===== config.mk =====
export PLATFORM = asap7
export DESIGN_NAME = sdram_write_burst
export DESIGN_NICKNAME = d
export VERILOG_FILES = /design/src/rtl/sdram_pkg.sv /design/src/rtl/sdram_addr_gen.sv /design/src/rtl/sdram_write_burst.sv
export SDC_FILE = /design/constraint.sdc
export NUM_CORES = 1
export LEC_CHECK = 0
export BUFFER_PORTS_ARGS = -buffer_cell BUFx2_ASAP7_75t_R
export CAP_MARGIN = 20
export CORE_MARGIN = 1.5
export CORE_UTILIZATION = 35
export CORNER = BC
export CTS_CLUSTER_DIAMETER = 50
export CTS_CLUSTER_SIZE = 14
export DETAILED_ROUTE_END_ITERATION = 6
export PLACE_DENSITY = 0.6
export SLEW_MARGIN = 20
export SYNTH_ARGS = -nofsm -noshare
export SYNTH_HDL_FRONTEND = slang
export SYNTH_SLANG_ARGS = --single-unit

===== constraint.sdc =====
# times in ps, capacitances in fF
create_clock -name clk_i -period 260 [get_ports clk_i]
set_input_delay 65 -clock clk_i [delete_from_list [all_inputs] [get_ports clk_i]]
set_output_delay 65 -clock clk_i [all_outputs]
set_load 5 [all_outputs]

===== src/rtl/sdram_pkg.sv =====
// Shared definitions for the SDRAM write engine: command encodings, FSM states
// and the precharge-all address constant.
package sdram_pkg;

    localparam logic [3:0] CMD_NOP   = 4'b0111;
    localparam logic [3:0] CMD_ACT   = 4'b0011;
    localparam logic [3:0] CMD_WRITE = 4'b0100;
    localparam logic [3:0] CMD_PALL  = 4'b0010;

    // A10 alone selects all banks on PRECHARGE.
    localparam logic [15:0] PALL_ADDR = 16'h0400;

    localparam int CNT_W = 8;

    typedef enum logic [7:0] {
        ST_IDLE  = 8'b0000_0001,
        ST_REQ   = 8'b0000_0010,
        ST_ACT   = 8'b0000_0100,
        ST_TRCD  = 8'b0000_1000,
        ST_WRITE = 8'b0001_0000,
        ST_TWR   = 8'b0010_0000,
        ST_PRE   = 8'b0100_0000,
        ST_TRP   = 8'b1000_0000
    } wr_state_e;

endpackage


===== src/rtl/sdram_addr_gen.sv =====
// Row/column/remaining-burst counters for the write engine; a step advances one
// burst and rolls the row when the column wraps.
module sdram_addr_gen #(
    parameter int ROW_W     = 13,
    parameter int COL_W     = 9,
    parameter int LEN_W     = 16,
    parameter int BURST_LEN = 4
) (
    input  logic             clk_i,
    input  logic             rst_i,
    input  logic             load_i,
    input  logic             step_i,
    input  logic [ROW_W-1:0] row_i,
    input  logic [COL_W-1:0] col_i,
    input  logic [LEN_W-1:0] num_i,
    output logic [ROW_W-1:0] row_o,
    output logic [COL_W-1:0] col_o,
    output logic             row_end_o,
    output logic             last_o
);

    localparam logic [COL_W-1:0] COL_STEP = COL_W'(BURST_LEN);
    localparam logic [COL_W-1:0] COL_MASK = ~(COL_W'(BURST_LEN - 1));

    logic [ROW_W-1:0] row_q;
    logic [COL_W-1:0] col_q;
    logic [COL_W-1:0] col_nxt;
    logic [LEN_W-1:0] rem_q;

    assign col_nxt   = col_q + COL_STEP;
    assign row_end_o = (col_nxt == '0);
    assign last_o    = (rem_q == LEN_W'(1));
    assign row_o     = row_q;
    assign col_o     = col_q;

    always_ff @(posedge clk_i) begin
        if (rst_i) begin
            row_q <= '0;
            col_q <= '0;
            rem_q <= '0;
        end else if (load_i) begin
            row_q <= row_i;
            col_q <= col_i & COL_MASK;
            rem_q <= num_i;
        end else if (step_i) begin
            rem_q <= rem_q - LEN_W'(1);
            col_q <= col_nxt;
            if (row_end_o) begin
                row_q <= row_q + ROW_W'(1);
            end
        end
    end

endmodule


===== src/rtl/sdram_write_burst.sv =====
// SDRAM burst write engine: ACT / WRITE bursts / PALL under arbiter grant.
// IDLE wait trig | REQ ask bus | ACT open row | TRCD act->write | WRITE beats
// TWR write recovery | PRE precharge all | TRP precharge wait, then IDLE/REQ/ACT
module sdram_write_burst
    import sdram_pkg::*;
#(
    parameter int DATA_W    = 16,
    parameter int ROW_W     = 13,
    parameter int COL_W     = 9,
    parameter int BANK_W    = 2,
    parameter int ADDR_W    = 13,
    parameter int BURST_LEN = 4,
    parameter int LEN_W     = 16,
    parameter int TRCD_CYC  = 2,
    parameter int TWR_CYC   = 2,
    parameter int TRP_CYC   = 2
) (
    input  logic              clk_i,
    input  logic              rst_i,
    input  logic              aref_req_i,
    input  logic              wr_en_i,
    input  logic              wr_trig_i,
    input  logic [BANK_W-1:0] wr_bank_i,
    input  logic [ROW_W-1:0]  wr_row_i,
    input  logic [COL_W-1:0]  wr_col_i,
    input  logic [LEN_W-1:0]  wr_burst_num_i,
    output logic              wr_req_o,
    output logic              wr_busy_o,
    output logic              flag_wr_end_o,
    output logic              flag_wr_done_o,
    output logic [3:0]        wr_cmd_o,
    output logic [BANK_W-1:0] wr_ba_o,
    output logic [ADDR_W-1:0] wr_addr_o,
    output logic [DATA_W-1:0] wr_data_o,
    output logic              wfifo_rd_en_o,
    input  logic [DATA_W-1:0] wfifo_rd_data_i
);

    localparam int BEAT_W = (BURST_LEN > 1) ? $clog2(BURST_LEN) : 1;
    localparam logic [BEAT_W-1:0] BEAT_LAST = BEAT_W'(BURST_LEN - 1);
    localparam logic [COL_W-1:0]  COL_STEP  = COL_W'(BURST_LEN);

    wr_state_e         state_q, state_d;
    logic [BEAT_W-1:0] beat_q, beat_d;
    logic [CNT_W-1:0]  cnt_q, cnt_d;
    logic [BANK_W-1:0] bank_q;
    logic              done_q, aref_q;
    logic [3:0]        cmd_q;
    logic [ADDR_W-1:0] addr_q;
    logic [BANK_W-1:0] ba_q;
    logic              flag_end_q, flag_done_q, busy_q;

    logic              load, step, exit_wr, zero_trig, trp_done;
    logic [ROW_W-1:0]  row;
    logic [COL_W-1:0]  col, col_wr;
    logic              row_end, last;

    sdram_addr_gen #(
        .ROW_W    (ROW_W),
        .COL_W    (COL_W),
        .LEN_W    (LEN_W),
        .BURST_LEN(BURST_LEN)
    ) u_addr_gen (
        .clk_i    (clk_i),
        .rst_i    (rst_i),
        .load_i   (load),
        .step_i   (step),
        .row_i    (wr_row_i),
        .col_i    (wr_col_i),
        .num_i    (wr_burst_num_i),
        .row_o    (row),
        .col_o    (col),
        .row_end_o(row_end),
        .last_o   (last)
    );

    // A back-to-back burst issues its WRITE on the same edge the counters step.
    assign col_wr = (state_q == ST_WRITE) ? col + COL_STEP : col;

    always_comb begin
        state_d   = state_q;
        beat_d    = beat_q;
        cnt_d     = cnt_q;
        load      = 1'b0;
        step      = 1'b0;
        exit_wr   = 1'b0;
        zero_trig = 1'b0;
        trp_done  = 1'b0;
        case (state_q)
            ST_IDLE: begin
                if (wr_trig_i) begin
                    if (wr_burst_num_i != '0) begin
                        load    = 1'b1;
                        state_d = ST_REQ;
                    end else begin
                        zero_trig = 1'b1;
                    end
                end
            end
            ST_REQ: begin
                if (wr_en_i) state_d = ST_ACT;
            end
            ST_ACT: begin
                beat_d = '0;
                if (TRCD_CYC == 1) begin
                    state_d = ST_WRITE;
                end else begin
                    state_d = ST_TRCD;
                    cnt_d   = CNT_W'(TRCD_CYC - 2);
                end
            end
            ST_TRCD: begin
                if (cnt_q == '0) state_d = ST_WRITE;
                else             cnt_d   = cnt_q - CNT_W'(1);
            end
            ST_WRITE: begin
                if (beat_q == BEAT_LAST) begin
                    step   = 1'b1;
                    beat_d = '0;
                    if (last || aref_req_i || row_end) begin
                        exit_wr = 1'b1;
                        state_d = ST_TWR;
                        cnt_d   = CNT_W'(TWR_CYC - 1);
                    end
                end else begin
                    beat_d = beat_q + BEAT_W'(1);
                end
            end
            ST_TWR: begin
                if (cnt_q == '0) state_d = ST_PRE;
                else             cnt_d   = cnt_q - CNT_W'(1);
            end
            ST_PRE: begin
                if (TRP_CYC == 1) begin
                    trp_done = 1'b1;
                end else begin
                    state_d = ST_TRP;
                    cnt_d   = CNT_W'(TRP_CYC - 2);
                end
            end
            ST_TRP: begin
                if (cnt_q == '0) trp_done = 1'b1;
                else             cnt_d    = cnt_q - CNT_W'(1);
            end
            default: state_d = ST_IDLE;
        endcase
        if (trp_done) begin
            state_d = done_q ? ST_IDLE : (aref_q ? ST_REQ : ST_ACT);
        end
    end

    always_ff @(posedge clk_i) begin
        if (rst_i) begin
            state_q     <= ST_IDLE;
            beat_q      <= '0;
            cnt_q       <= '0;
            bank_q      <= '0;
            done_q      <= 1'b0;
            aref_q      <= 1'b0;
            cmd_q       <= CMD_NOP;
            addr_q      <= ADDR_W'(PALL_ADDR);
            ba_q        <= '0;
            flag_end_q  <= 1'b0;
            flag_done_q <= 1'b0;
            busy_q      <= 1'b0;
        end else begin
            state_q     <= state_d;
            beat_q      <= beat_d;
            cnt_q       <= cnt_d;
            busy_q      <= (state_d != ST_IDLE);
            flag_end_q  <= (state_q == ST_PRE) && (done_q || aref_q);
            flag_done_q <= zero_trig || (trp_done && done_q);
            if (load) bank_q <= wr_bank_i;
            if (exit_wr) begin
                done_q <= last;
                aref_q <= aref_req_i;
            end
            cmd_q <= CMD_NOP;
            case (state_d)
                ST_ACT: begin
                    cmd_q  <= CMD_ACT;
                    addr_q <= ADDR_W'(row);
                    ba_q   <= bank_q;
                end
                ST_WRITE: begin
                    if (beat_d == '0) begin
                        cmd_q  <= CMD_WRITE;
                        addr_q <= ADDR_W'(col_wr);
                        ba_q   <= bank_q;
                    end
                end
                ST_PRE: begin
                    cmd_q  <= CMD_PALL;
                    addr_q <= ADDR_W'(PALL_ADDR);
                end
                default: ;
            endcase
        end
    end

    assign wr_req_o       = (state_q == ST_REQ);
    assign wr_busy_o      = busy_q;
    assign flag_wr_end_o  = flag_end_q;
    assign flag_wr_done_o = flag_done_q;
    assign wr_cmd_o       = cmd_q;
    assign wr_ba_o        = ba_q;
    assign wr_addr_o      = addr_q;
    assign wr_data_o      = wfifo_rd_data_i;
    assign wfifo_rd_en_o  = !rst_i && (state_d == ST_WRITE);

endmodule


Yosys cells after proc, flatten, opt, wreduce, memory -nomap -nowiden
Cells that the tools add are included.
{"block": "word_totals", "reg_bits": 82, "latch_bits": 0, "ram_bits": 0, "romBits": 0, "in_bits": 61, "output_inout_bits": 40, "elab_cells": 107, "memories": 0}
{"block": "op_classes", "add_sub_neg": 5, "n_mul": 0, "div": 0, "magnitude_cmp": 0, "eq_ne": 18, "shift": 0, "mux": 44, "n_bitwise": 0, "n_reduce_logical": 24}
{"operator": "8-bit 2-to-1 mux", "count": 11}
{"operator": "8-bit one-hot mux with 8 select lines", "count": 1}
{"operator": "13-bit 2-to-1 mux", "count": 4}
{"operator": "13-bit one-hot mux with 3 select lines", "count": 1}
{"operator": "16-bit 2-to-1 mux", "count": 2}
{"operator": "9-bit 2-to-1 mux", "count": 3}
{"operator": "8-bit one-hot mux with 3 select lines", "count": 1}
{"operator": "16-bit by 1-bit equality test with 1-bit output (second input constant)", "count": 1}
{"operator": "8-bit by 3-bit equality test with 1-bit output (second input constant)", "count": 2}
{"operator": "8-bit by 5-bit equality test with 1-bit output (second input constant)", "count": 2}
{"operator": "8-bit by 7-bit equality test with 1-bit output (second input constant)", "count": 2}
{"operator": "16-bit nonzero test", "count": 1}
{"operator": "16-bit by 1-bit subtractor with 16-bit output (second input constant)", "count": 1}
{"operator": "13-bit by 1-bit adder with 13-bit output (second input constant)", "count": 1}
{"operator": "1-bit 2-to-1 mux", "count": 13}
{"operator": "9-bit by 3-bit adder with 9-bit output (second input constant)", "count": 1}
{"operator": "9-bit zero test", "count": 1}
{"operator": "3-bit one-hot mux with 3 select lines", "count": 1}
{"operator": "8-bit by 1-bit equality test with 1-bit output (second input constant)", "count": 1}
{"operator": "8-bit by 2-bit equality test with 1-bit output (second input constant)", "count": 1}
{"operator": "8-bit by 4-bit equality test with 1-bit output (second input constant)", "count": 1}
{"operator": "8-bit by 6-bit equality test with 1-bit output (second input constant)", "count": 1}
{"operator": "8-bit equality test (second input constant)", "count": 1}
{"operator": "8-bit zero test", "count": 1}
{"operator": "19 further kinds", "count": 36}

Depth between registers and ports, before layout
Gate-level depths: netlist of run 1.
{"block": "logic_depth", "ltp_word": 10, "ltp_mapped": 9, "mapped_depth_nobuf": 6}

Hierarchy
A second synthesis of run 1 with hierarchy kept.
{"block": "hier_totals", "cells_unflattened": 605, "area_unflattened_um2": 72.710}
{"mod": "sdram_write_burst", "instances": 1, "cells_each": 315, "area_per_inst_um2": 37.237, "seq_area_each_um2": 12.539}
{"mod": "sdram_addr_gen", "instances": 1, "cells_each": 290, "area_per_inst_um2": 35.473, "seq_area_each_um2": 10.498}

Worst setup path after synthesis of run 1
Ideal clock, no wire load.
{"block": "synth_timing", "kind": "flip-flop to output port", "start": "register u_addr_gen.rem_q[7]", "end": "output wfifo_rd_en_o", "arrival_time_ps": 192.3, "t_required_ps": 195.0, "setup_slack_ps": 2.7, "path_stages_with_launch": 7, "n_path_buf": 0, "path_cell_list": "DFFHQNx1 AND3x1 AND5x1 AND5x2 OA21x2 OA21x2 NOR2x1"}
{"block": "synth_via", "elab_chain_len": 9}
{"element": "start: declaration", "line": "sdram_addr_gen.sv:28", "rtl": "logic [LEN_W-1:0] rem_q;"}
{"element": "start signal: assignment", "line": "sdram_addr_gen.sv:44", "rtl": "rem_q <= num_i;"}
{"element": "start signal: assignment", "line": "sdram_addr_gen.sv:46", "rtl": "rem_q <= rem_q - LEN_W'(1);"}
{"element": "16-bit by 1-bit equality test with 1-bit output", "line": "sdram_addr_gen.sv:32", "rtl": "assign last_o = (rem_q == LEN_W'(1));"}
{"element": "1-bit logical OR (2 in series)", "line": "sdram_write_burst.sv:120", "rtl": "if (last || aref_req_i || row_end) begin"}
{"element": "8-bit 2-to-1 mux", "line": "sdram_write_burst.sv:120"}
{"element": "8-bit 2-to-1 mux", "line": "sdram_write_burst.sv:117", "rtl": "if (beat_q == BEAT_LAST) begin"}
{"element": "8-bit one-hot mux with 8 select lines", "line": "sdram_write_burst.sv:89", "rtl": "case (state_q)"}
{"element": "8-bit 2-to-1 mux", "line": "sdram_write_burst.sv:147", "rtl": "if (trp_done) begin"}
{"element": "8-bit by 5-bit equality test with 1-bit output", "line": "sdram_write_burst.sv:209", "rtl": "assign wfifo_rd_en_o = !rst_i && (state_d == ST_WRITE);"}
{"element": "1-bit logical AND", "line": "sdram_write_burst.sv:209"}
{"element": "end: declaration", "line": "sdram_write_burst.sv:35", "rtl": "output logic wfifo_rd_en_o,"}
No other way between the ends.

Worst setup path in the final report of run 1
Same ends and word-level chain as after synthesis.

==> results.py, run 1 <==
metrics = {
    "outcome": {
        "status": "finished, violations left",
        "violations": "negative setup slack",
    },
    "sta": {
        "worst_slack_ps": -37.0,
        "max_freq_mhz": 3370,
        "slew_headroom_pct": 74.4,
        "finalSetupViolations": 1,
        "skew_ps": 3.29,
        "drv_slew": 0,
        "rsz0062_at_grt": "yes",
        "worst_pin_slew_ps": 81.8,
        "finalCritPeriodShare_pct": 114,
        "finalHoldViolCount": 0,
        "whs_ps": 29.4,
        "tns_ps": -37.0,
        "min_period_ps": 297,
    },
    "synth": {
        "yosysSeqAreaShare_pct": 31.1,
        "synthSimpleGateAreaFrac_pct": 30.5,
        "synth_area_per_cell_um2": 0.123,
        "async_flop_share_pct": 0,
        "synth_comb_area_leader": "simple AND/OR/NAND/NOR gates",
        "synth.distinct_cells": 42,
        "syn-cell-area_um2": 74.2,
        "synth-main-ff-cell": "DFFHQNx1",
        "synthAdderAreaFrac_pct": 0,
        "syn_nets": 666,
        "synth-xor-area-share_pct": 1.95,
        "yosys_warnings": 1,
        "synth-compound-area-share_pct": 26.2,
        "synth-seq-cells": 79,
        "syn-instance-count": 605,
    },
    "critical_path": {
        "critPathLaunchType": "register",
        "path_cells": "AND3x1 > AND5x1 > AND5x2 > OA21x2 > OA21x2 > NOR2x1 > BUFx3",
        "slowest_stage": "DFFHQNx1",
        "worstPathArrival_ps": 232,
        "worstPathRequired_ps": 195,
        "path_common_cell": "OA21x2",
        "cp_max_fo": 2,
        "crit_type": "register to output port",
        "cp-end-kind": "output port",
        "cpPeakStageDelay_ps": 42,
    },
    "clock_tree": {
        "cts_max_path_buffers": 2,
        "cts_tree": "done",
        "clockRootBuffer": "BUFx4",
        "clock_sinks": 79,
        "h-tree-depth": 3,
        "cts_made_buffers": 9,
        "clk_latency_ps": 49,
        "clk_pin_slew_ps": 20,
        "ctsHoldBuffers": 0,
    },
    "global_route": {
        "grt_max_degree": 23,
        "grt_pass1_vias": 5492,
        "grt.total_usage_pct": 7.02,
        "grt_pass1_wl_mm": 2.77,
        "overflow": 0,
    },
    "pwr": {
        "leakage_nw": 59.5,
        "ir_worst_vdd_mv": 2.93,
        "p_per_area_nw_per_um2": 12100,
    },
    "floorplanning": {
        "fp.dieW_um": 17.6,
        "rows": 53,
        "dieArea_um2": 308,
        "core_area_um2": 208,
        "start_util_pct": 35.7,
        "ios": 101,
        "fp.dieH_um": 17.6,
    },
    "detailed_routing": {
        "totalWireLength_mm": 1.78,
        "drt_iter0_drc": 110,
        "wl_per_cell_um": 2.23,
        "firstDrtPassIters": 4,
        "ant_nets": 0,
        "post-route-drc-count": 0,
        "via_per_inst": 7.30,
        "vias": 5828,
    },
    "layout": {
        "fillers": 1032,
        "final_core_util_pct": 41.1,
        "areaGrowthSynthToFinish_pct": 15.1,
        "nets": 748,
        "drive_gt1_share_pct": 40.8,
        "final_area_um2": 85.3,
        "seq_area_um2": 23.0,
        "multi_input_area_um2": 43.5,
        "antenna_cells": 0,
    },
    "placed_design": {
        "gp_congestion": 0.543,
        "io_buffers": 65,
        "dp_hpwl_mm": 1.38,
        "placed_area_um2": 82.8,
        "dpl_worst_slack_ps": 1.44,
    },
    "hold_path": {
        "hold_class": "primary input to register",
    },
    "job": {
        "max_cap_viol_count": 0,
    },
}
==> final cells by class <==
cell class / instances / share of cell area, %
Multi-Input combinational cell: 404 / 51.0
Sequential cell: 79 / 27.0
Timing Repair Buffer: 131 / 12.9
Clock buffer: 15 / 2.17
Tap cell: 106 / 3.62
Tie cell: 1 / 0.0513
Inverter: 61 / 3.13
Clock inverter: 1 / 0.0854
==> stage by stage <==
step | instances | power [mW]
final | 798 | 1.04
after global routing | 798 | 1.06
after CTS | 797 | 1.04
after detailed placement | 777 | 0.711
after global placement | 777 | 0.708
after floorplan | 605 | 0.673
==> metal layers <==
layer  vias to the layer above  GRT usage [%]  wire (um)
M1                        2307              -          -
M5                           6           2.36         70
M7                           -              0          0
M2                        3151           16.2        726
M4                          82           1.70        136
M3                         282           13.9        844
M6                           0         0.0613          0
==> what timing repair did <==
item,4_1_cts,5_1_grt
pin swaps,5,3
setup buffers,4,1
setup endpoints to repair,2,19
gates resized for setup,2,3
==> power breakdown <==
part | switching, mW | internal (mW)
logic | 0.0959 | 0.102
clock network | 0.165 | 0.173
registers | 0.0178 | 0.482
==> sequential cells by signal (all words and copies together), names as in the netlist, 3 cells and up <==
signal,cells
wr_addr_o,13
u_addr_gen.row_o,13
u_addr_gen.rem_q,16
u_addr_gen.col_o,7
state_q,8
cnt_q,8
wr_cmd_o,3
==> critical path, delay by kind of cell, from the launching register on <==
kind,cells,cell delay (ps)
AND/OR/NAND/NOR,4,84
flip-flops,1,42
AO/OA/AOI/OAI,2,37
buffers and inverters,1,19
==> worst paths after layout <==
path / start / endpoint / slack, ps / cells past startpoint
setup / recovery: u_addr_gen.rem_q[7] / wfifo_rd_en_o / -37 / 7
hold / removal: wr_burst_num_i[5] / u_addr_gen.rem_q[5] / 29 / 3
setup reg to reg: state_q[7] / u_addr_gen.col_o[5] / 5 / 10
hold reg to reg: cnt_q[7] / cnt_q[7] / 39 / 1
==> synth_stat cells (2+ instances only) <==
cell type	instances	area share [%]
BUFx3	4	0.47
OR3x1	26	3.1
NOR2x1	39	4.6
AOI22x1	2	0.39
OR2x4	2	0.31
AO32x1	26	4.1
OR2x2	7	0.83
BUFx6f	6	1.2
BUFx4f	2	0.31
AND4x1	10	1.4
DFFHQNx1	79	31
AND4x2	4	0.63
AO21x1	23	2.7
OR5x1	7	1.1
BUFx2	48	4.7
OA31x2	8	2.4
AND2x2	20	2.4
XNOR2x2	4	0.86
AND5x1	15	2.4
OA21x2	43	5.9
NAND2x1	42	5.0
AND3x1	27	3.2
XOR2x2	5	1.1
OA211x2	23	3.6
OR3x2	2	0.28
AND5x2	5	2.0
AOI21x1	24	3.8
OAI21x1	12	1.9
INVx1	61	3.6
AO21x2	5	0.69
OR4x1	9	1.2
NOR3x1	5	1.1
==> placed cells by master (no fill, tap or decap), drive strengths merged, types with 2 or more instances in the layout <==
master,netlist,layout
OR3,28,28
AO21,28,28
AND4,14,14
NOR3,5,5
OR4,10,10
NOR2,40,40
OAI21,12,12
OA31,8,8
AND3,28,28
AOI21,24,24
INV,61,62
AND5,20,20
OA211,23,23
NAND2,42,42
OR5,7,7
OA21,43,43
BUF,60,146
XNOR2,4,4
XOR2,5,5
DFFHQN,79,79
AO32,26,26
OR2,10,10
AOI22,2,2
AND2,21,21
==> cells by family after synthesis <==
group	after synthesis
buf+inv	121
simple gates	226
xor+xnor	9
other cells	1
compound gates	169
flops	79
(Power assumes the default switching activity.)
==> run 2: changes to the inputs <==
--- a/config.mk
+++ b/config.mk
@@ -14,7 +14,7 @@
 export CTS_CLUSTER_SIZE = 14
 export DETAILED_ROUTE_END_ITERATION = 6
 export PLACE_DENSITY = 0.6
-export SLEW_MARGIN = 20
+export REMOVE_ABC_BUFFERS = 1
 export SYNTH_ARGS = -nofsm -noshare
 export SYNTH_HDL_FRONTEND = slang
 export SYNTH_SLANG_ARGS = --single-unit
==> constraint.sdc (replaced) <==
# times in ps, capacitances in fF
create_clock -name clk_i -period 280 [get_ports clk_i]
set_input_delay 70 -clock clk_i [delete_from_list [all_inputs] [get_ports clk_i]]
set_output_delay 70 -clock clk_i [all_outputs]
set_load 5 [all_outputs]
==> results.py, run 2 (synthesis results as in run 1) <==
metrics = {
    "outcome": {
        "status": "finished, violations left",
        "violations": "negative setup slack",
    },
    "detailed_routing": {
        "vias": 5803,
        "wl_per_cell_um": 2.24,
        "ant_nets": 0,
        "m2_length_um": 669,
        "totalWireLength_mm": 1.75,
        "post-route-drc-count": 0,
        "firstDrtPassIters": 4,
        "wl_m3_um": 840,
        "via_per_inst": 7.42,
        "drt_iter0_drc": 95,
        "m4_length_um": 155,
    },
    "critical_path": {
        "cp_max_fo": 2,
        "worstPathArrival_ps": 232,
        "reg2reg_depth": 7,
        "critPathLaunchType": "register",
        "worstPathRequired_ps": 210,
        "cp-end-kind": "output port",
        "crit_type": "register to output port",
    },
    "layout": {
        "layout_commonest_cell": "DFFHQNx1",
        "final_area_um2": 84.1,
        "antenna_cells": 0,
        "nets": 732,
        "areaGrowthSynthToFinish_pct": 13.4,
        "final_cell_mix": "DFFHQNx1 (77), BUFx2 (64), INVx1 (61)",
        "drive_gt1_share_pct": 39.8,
        "fillers": 1032,
        "final_core_util_pct": 40.5,
        "largest_reg_flops": 16,
        "top_register": "u_addr_gen.rem_q",
    },
    "sta": {
        "max_freq_mhz": 3320,
        "worst_slack_ps": -21.6,
        "min_period_ps": 302,
        "drv_slew": 0,
        "finalCritPeriodShare_pct": 108,
        "skew_ps": 3.91,
        "slew_headroom_pct": 71.3,
        "rsz0062_at_grt": "yes",
        "finalSetupViolations": 1,
        "tns_ps": -21.6,
        "finalHoldViolCount": 0,
        "worst_pin_slew_ps": 92.0,
        "whs_ps": 35.4,
    },
    "global_route": {
        "grt_max_degree": 25,
        "grt_pass1_wl_mm": 2.69,
        "grt_pass1_vias": 5464,
        "grt.total_usage_pct": 6.78,
        "overflow": 0,
    },
    "pwr": {
        "leakage_nw": 58.0,
        "p_per_area_nw_per_um2": 12200,
        "ir_worst_vdd_mv": 3.24,
    },
    "clock_tree": {
        "cts_made_buffers": 9,
        "cts_tree": "done",
        "clock_sinks": 79,
        "cts_max_path_buffers": 2,
        "clk_latency_ps": 49,
        "clockRootBuffer": "BUFx4",
        "clk_pin_slew_ps": 21,
        "h-tree-depth": 3,
    },
    "placed_design": {
        "dpl_worst_slack_ps": 11.7,
        "io_buffers": 65,
        "gp_congestion": 0.574,
        "dp_hpwl_mm": 1.34,
        "placed_area_um2": 80.8,
    },
    "floorplanning": {
        "start_util_pct": 35.7,
        "core_area_um2": 208,
        "fp.dieH_um": 17.6,
        "ios": 101,
        "rows": 53,
        "dieArea_um2": 308,
        "fp.dieW_um": 17.6,
    },
    "job": {
        "max_cap_viol_count": 0,
    },
    "hold_path": {
        "hold_class": "primary input to register",
        "holdPathStages": 3,
    },
}
-- run 2: cell types whose count changed in the layout (fill, tap and decap cells not counted), sizes merged --
| cell | before | now |
|---|---|---|
| BUF | 146 | 129 |
| INV | 62 | 63 |
-- run 2: final cells by class --
class | instances | area [um2] | share of cell area [%]
repair buffers | 115 | 9.30 | 11.1
flip-flops and latches | 79 | 23.1 | 27.4
clock buffers | 14 | 2.29 | 2.72
well taps | 106 | 3.09 | 3.68
clock inverters | 2 | 0.146 | 0.173
multi-input cells | 404 | 43.5 | 51.7
tie cells | 1 | 0.0437 | 0.0520
inverters | 61 | 2.67 | 3.17
-- run 2: layer usage --
layer  track usage [%]  vias up  part of all wire (%)
M7                   0        -                     0
M6               0.368        0                  0.57
M4                2.15       79                   8.8
M1                   -     2275                     -
M5                2.08       12                   4.4
M3                13.8      312                    48
M2                14.7     3125                    38
-- run 2: timing repair --
| action | in CTS | in global routing |
|---|---|---|
| gates resized for setup | 3 | 2 |
| setup buffers | 6 | 3 |
| pin swaps | 4 | 3 |
| setup endpoints to repair | 1 | 2 |
| hold buffers | 0 | 0 |
-- run 2: through the flow --
step	power [mW]	cells
2_1_floorplan	0.598	545
3_3_place_gp	0.648	757
3_5_place_dp	0.650	757
4_1_cts	1.03	779
5_1_grt	1.04	782
6_report	1.02	782
-- run 2: critical path, stage by stage (launching register included) --
cell and delay [ps]:
DFFHQNx1 42, AND3x1 23, AND5x1 29, AND5x2 26, OA21x2 18, OA21x2 18, NOR2x1 7, BUFx3 18
-- run 2: worst paths after layout --
path / from / endpoint / slack, ps
hold reg to reg: cnt_q[7] / cnt_q[7] / 40
setup / recovery: u_addr_gen.rem_q[6] / wfifo_rd_en_o / -22
hold / removal: wr_burst_num_i[5] / u_addr_gen.rem_q[5] / 35
setup reg to reg: state_q[0] / wr_addr_o[6] / 19
-- run 2: report_power, final --
group | leakage (nW) | internal [mW] | total, mW | switching (mW)
logic | 43.1 | 0.0878 | 0.172 | 0.0842
registers | 12.8 | 0.447 | 0.467 | 0.0194
clock network | 2.15 | 0.224 | 0.386 | 0.162
==> run 3: changes to the inputs <==
--- a/config.mk
+++ b/config.mk
@@ -15,6 +15,7 @@
 export DETAILED_ROUTE_END_ITERATION = 6
 export PLACE_DENSITY = 0.6
 export REMOVE_ABC_BUFFERS = 1
+export SETUP_SLACK_MARGIN = 40.0
 export SYNTH_ARGS = -nofsm -noshare
 export SYNTH_HDL_FRONTEND = slang
 export SYNTH_SLANG_ARGS = --single-unit
==> results.py, run 3 (synthesis results as in run 1) <==
metrics = {
    "clock_tree": {
        "h-tree-depth": 3,
        "ctsHoldBuffers": 0,
        "cts_max_path_buffers": 2,
        "clock_sinks": 79,
        "clockRootBuffer": "BUFx4",
        "cts_tree": "done",
        "clk_pin_slew_ps": 21,
        "clk_latency_ps": 49,
        "cts_made_buffers": 9,
    },
    "placed_design": {
        "dp_hpwl_mm": 1.34,
        "io_buffers": 65,
        "gp_congestion": 0.574,
        "placed_area_um2": 80.8,
        "dp.cells": 757,
    },
    "global_route": {
        "grt_pass1_vias": 5483,
        "grt.total_usage_pct": 6.83,
        "grt_max_degree": 25,
        "overflow": 0,
        "grt_pass1_wl_mm": 2.71,
    },
    "floorplanning": {
        "rows": 53,
        "fp.dieH_um": 17.6,
        "fp.dieW_um": 17.6,
        "dieArea_um2": 308,
        "start_util_pct": 35.7,
        "ios": 101,
        "core_area_um2": 208,
    },
    "critical_path": {
        "critPathLaunchType": "register",
        "reg2reg_slack_ps": 25,
        "worstPathRequired_ps": 210,
        "cp_max_fo": 2,
        "crit_type": "register to output port",
        "worstPathArrival_ps": 232,
        "cp-end-kind": "output port",
    },
    "layout": {
        "multi_input_area_um2": 43.8,
        "nets": 748,
        "layout_commonest_cell": "DFFHQNx1",
        "areaGrowthSynthToFinish_pct": 16.4,
        "fillers": 1038,
        "drive_gt1_share_pct": 42.2,
        "antenna_cells": 0,
        "seq_area_um2": 23.1,
        "final_cell_mix": "DFFHQNx1 (77), BUFx2 (63), INVx1 (61)",
        "largest_reg_flops": 16,
        "top_register": "u_addr_gen.rem_q",
        "final_area_um2": 86.3,
        "fin_cells": 798,
    },
    "sta": {
        "drv_slew": 0,
        "min_period_ps": 302,
        "worst_slack_ps": -22.4,
        "finalCritPeriodShare_pct": 108,
        "skew_ps": 3.79,
        "max_freq_mhz": 3310,
        "finalSetupViolations": 1,
        "rsz0062_at_grt": "yes",
        "slew_headroom_pct": 78.3,
        "tns_ps": -22.4,
        "worst_pin_slew_ps": 69.3,
        "finalHoldViolCount": 0,
    },
    "detailed_routing": {
        "via_per_inst": 7.32,
        "firstDrtPassIters": 4,
        "vias": 5842,
        "ant_nets": 0,
        "wl_per_cell_um": 2.23,
        "post-route-drc-count": 0,
        "totalWireLength_mm": 1.78,
        "drt_iter0_drc": 93,
    },
    "pwr": {
        "leakage_nw": 60.8,
        "ir_worst_vdd_mv": 3.24,
        "p_per_area_nw_per_um2": 11900,
    },
    "hold_path": {
        "hold_class": "primary input to register",
    },
    "job": {
        "max_cap_viol_count": 0,
    },
    "outcome": {
        "violations": "negative setup slack",
        "status": "finished, violations left",
    },
}
==> run 3: per-stage QoR <==
stage / util (%) / total power [mW] / hold slack [ps] / setup slack [ps]
after floorplan: - / 0.598 / 36.2 / -14.0
after global placement: 38.9 / 0.648 / 38.5 / 13.1
after detailed placement: 38.9 / 0.650 / 39.4 / 11.7
after CTS: 41.0 / 1.03 / 32.9 / -23.7
after global routing: 41.5 / 1.05 / 33.2 / -28.0
final: 41.5 / 1.03 / 35.5 / -22.4
==> run 3: worst paths after layout <==
check                      start              endpoint  cells past startpoint
min            wr_burst_num_i[5]   u_addr_gen.rem_q[5]                      3
max          u_addr_gen.rem_q[6]         wfifo_rd_en_o                      7
max reg2reg           state_q[0]  u_addr_gen.rem_q[15]                      8
min reg2reg             cnt_q[7]              cnt_q[7]                      1
==> run 3: power breakdown <==
part / switching (mW) / internal (mW) / total (mW)
registers: 0.0192 / 0.447 / 0.466
logic: 0.0856 / 0.0916 / 0.177
clock network: 0.162 / 0.224 / 0.385
total: 0.266 / 0.762 / 1.03
==> run 3: what timing repair did <==
item | CTS | global route
gates resized for setup | 12 | 12
pin swaps | 9 | 14
setup buffers | 18 | 7
endpoints found under the setup margin | 42 | 30
==> run 3: critical path, cell delays in order (launching register included) <==
cell and delay (ps):
DFFHQNx1 42, AND3x1 23, AND5x1 29, AND5x2 26, OA21x2 19, OA21x2 19
NOR2x1 8, BUFx3 18
==> run 3: area by class of cell <==
| cell class | instances | share of cell area (%) |
|---|---|---|
| multi-input combinational | 404 | 50.8 |
| sequential | 79 | 26.7 |
| timing repair buffer | 131 | 12.9 |
| tap | 106 | 3.58 |
| inverter | 61 | 3.09 |
| clock buffer | 14 | 2.65 |
| clock inverter | 2 | 0.169 |
| tie | 1 | 0.0507 |
==> run 3: per-layer routing <==
metal | track usage (%) | up-vias | wire, um
M1 | - | 2307 | -
M2 | 15.0 | 3154 | 676
M3 | 13.7 | 291 | 853
M4 | 2.15 | 78 | 163
M5 | 2.08 | 12 | 75
M6 | 0.368 | 0 | 10
M7 | 0 | - | 0
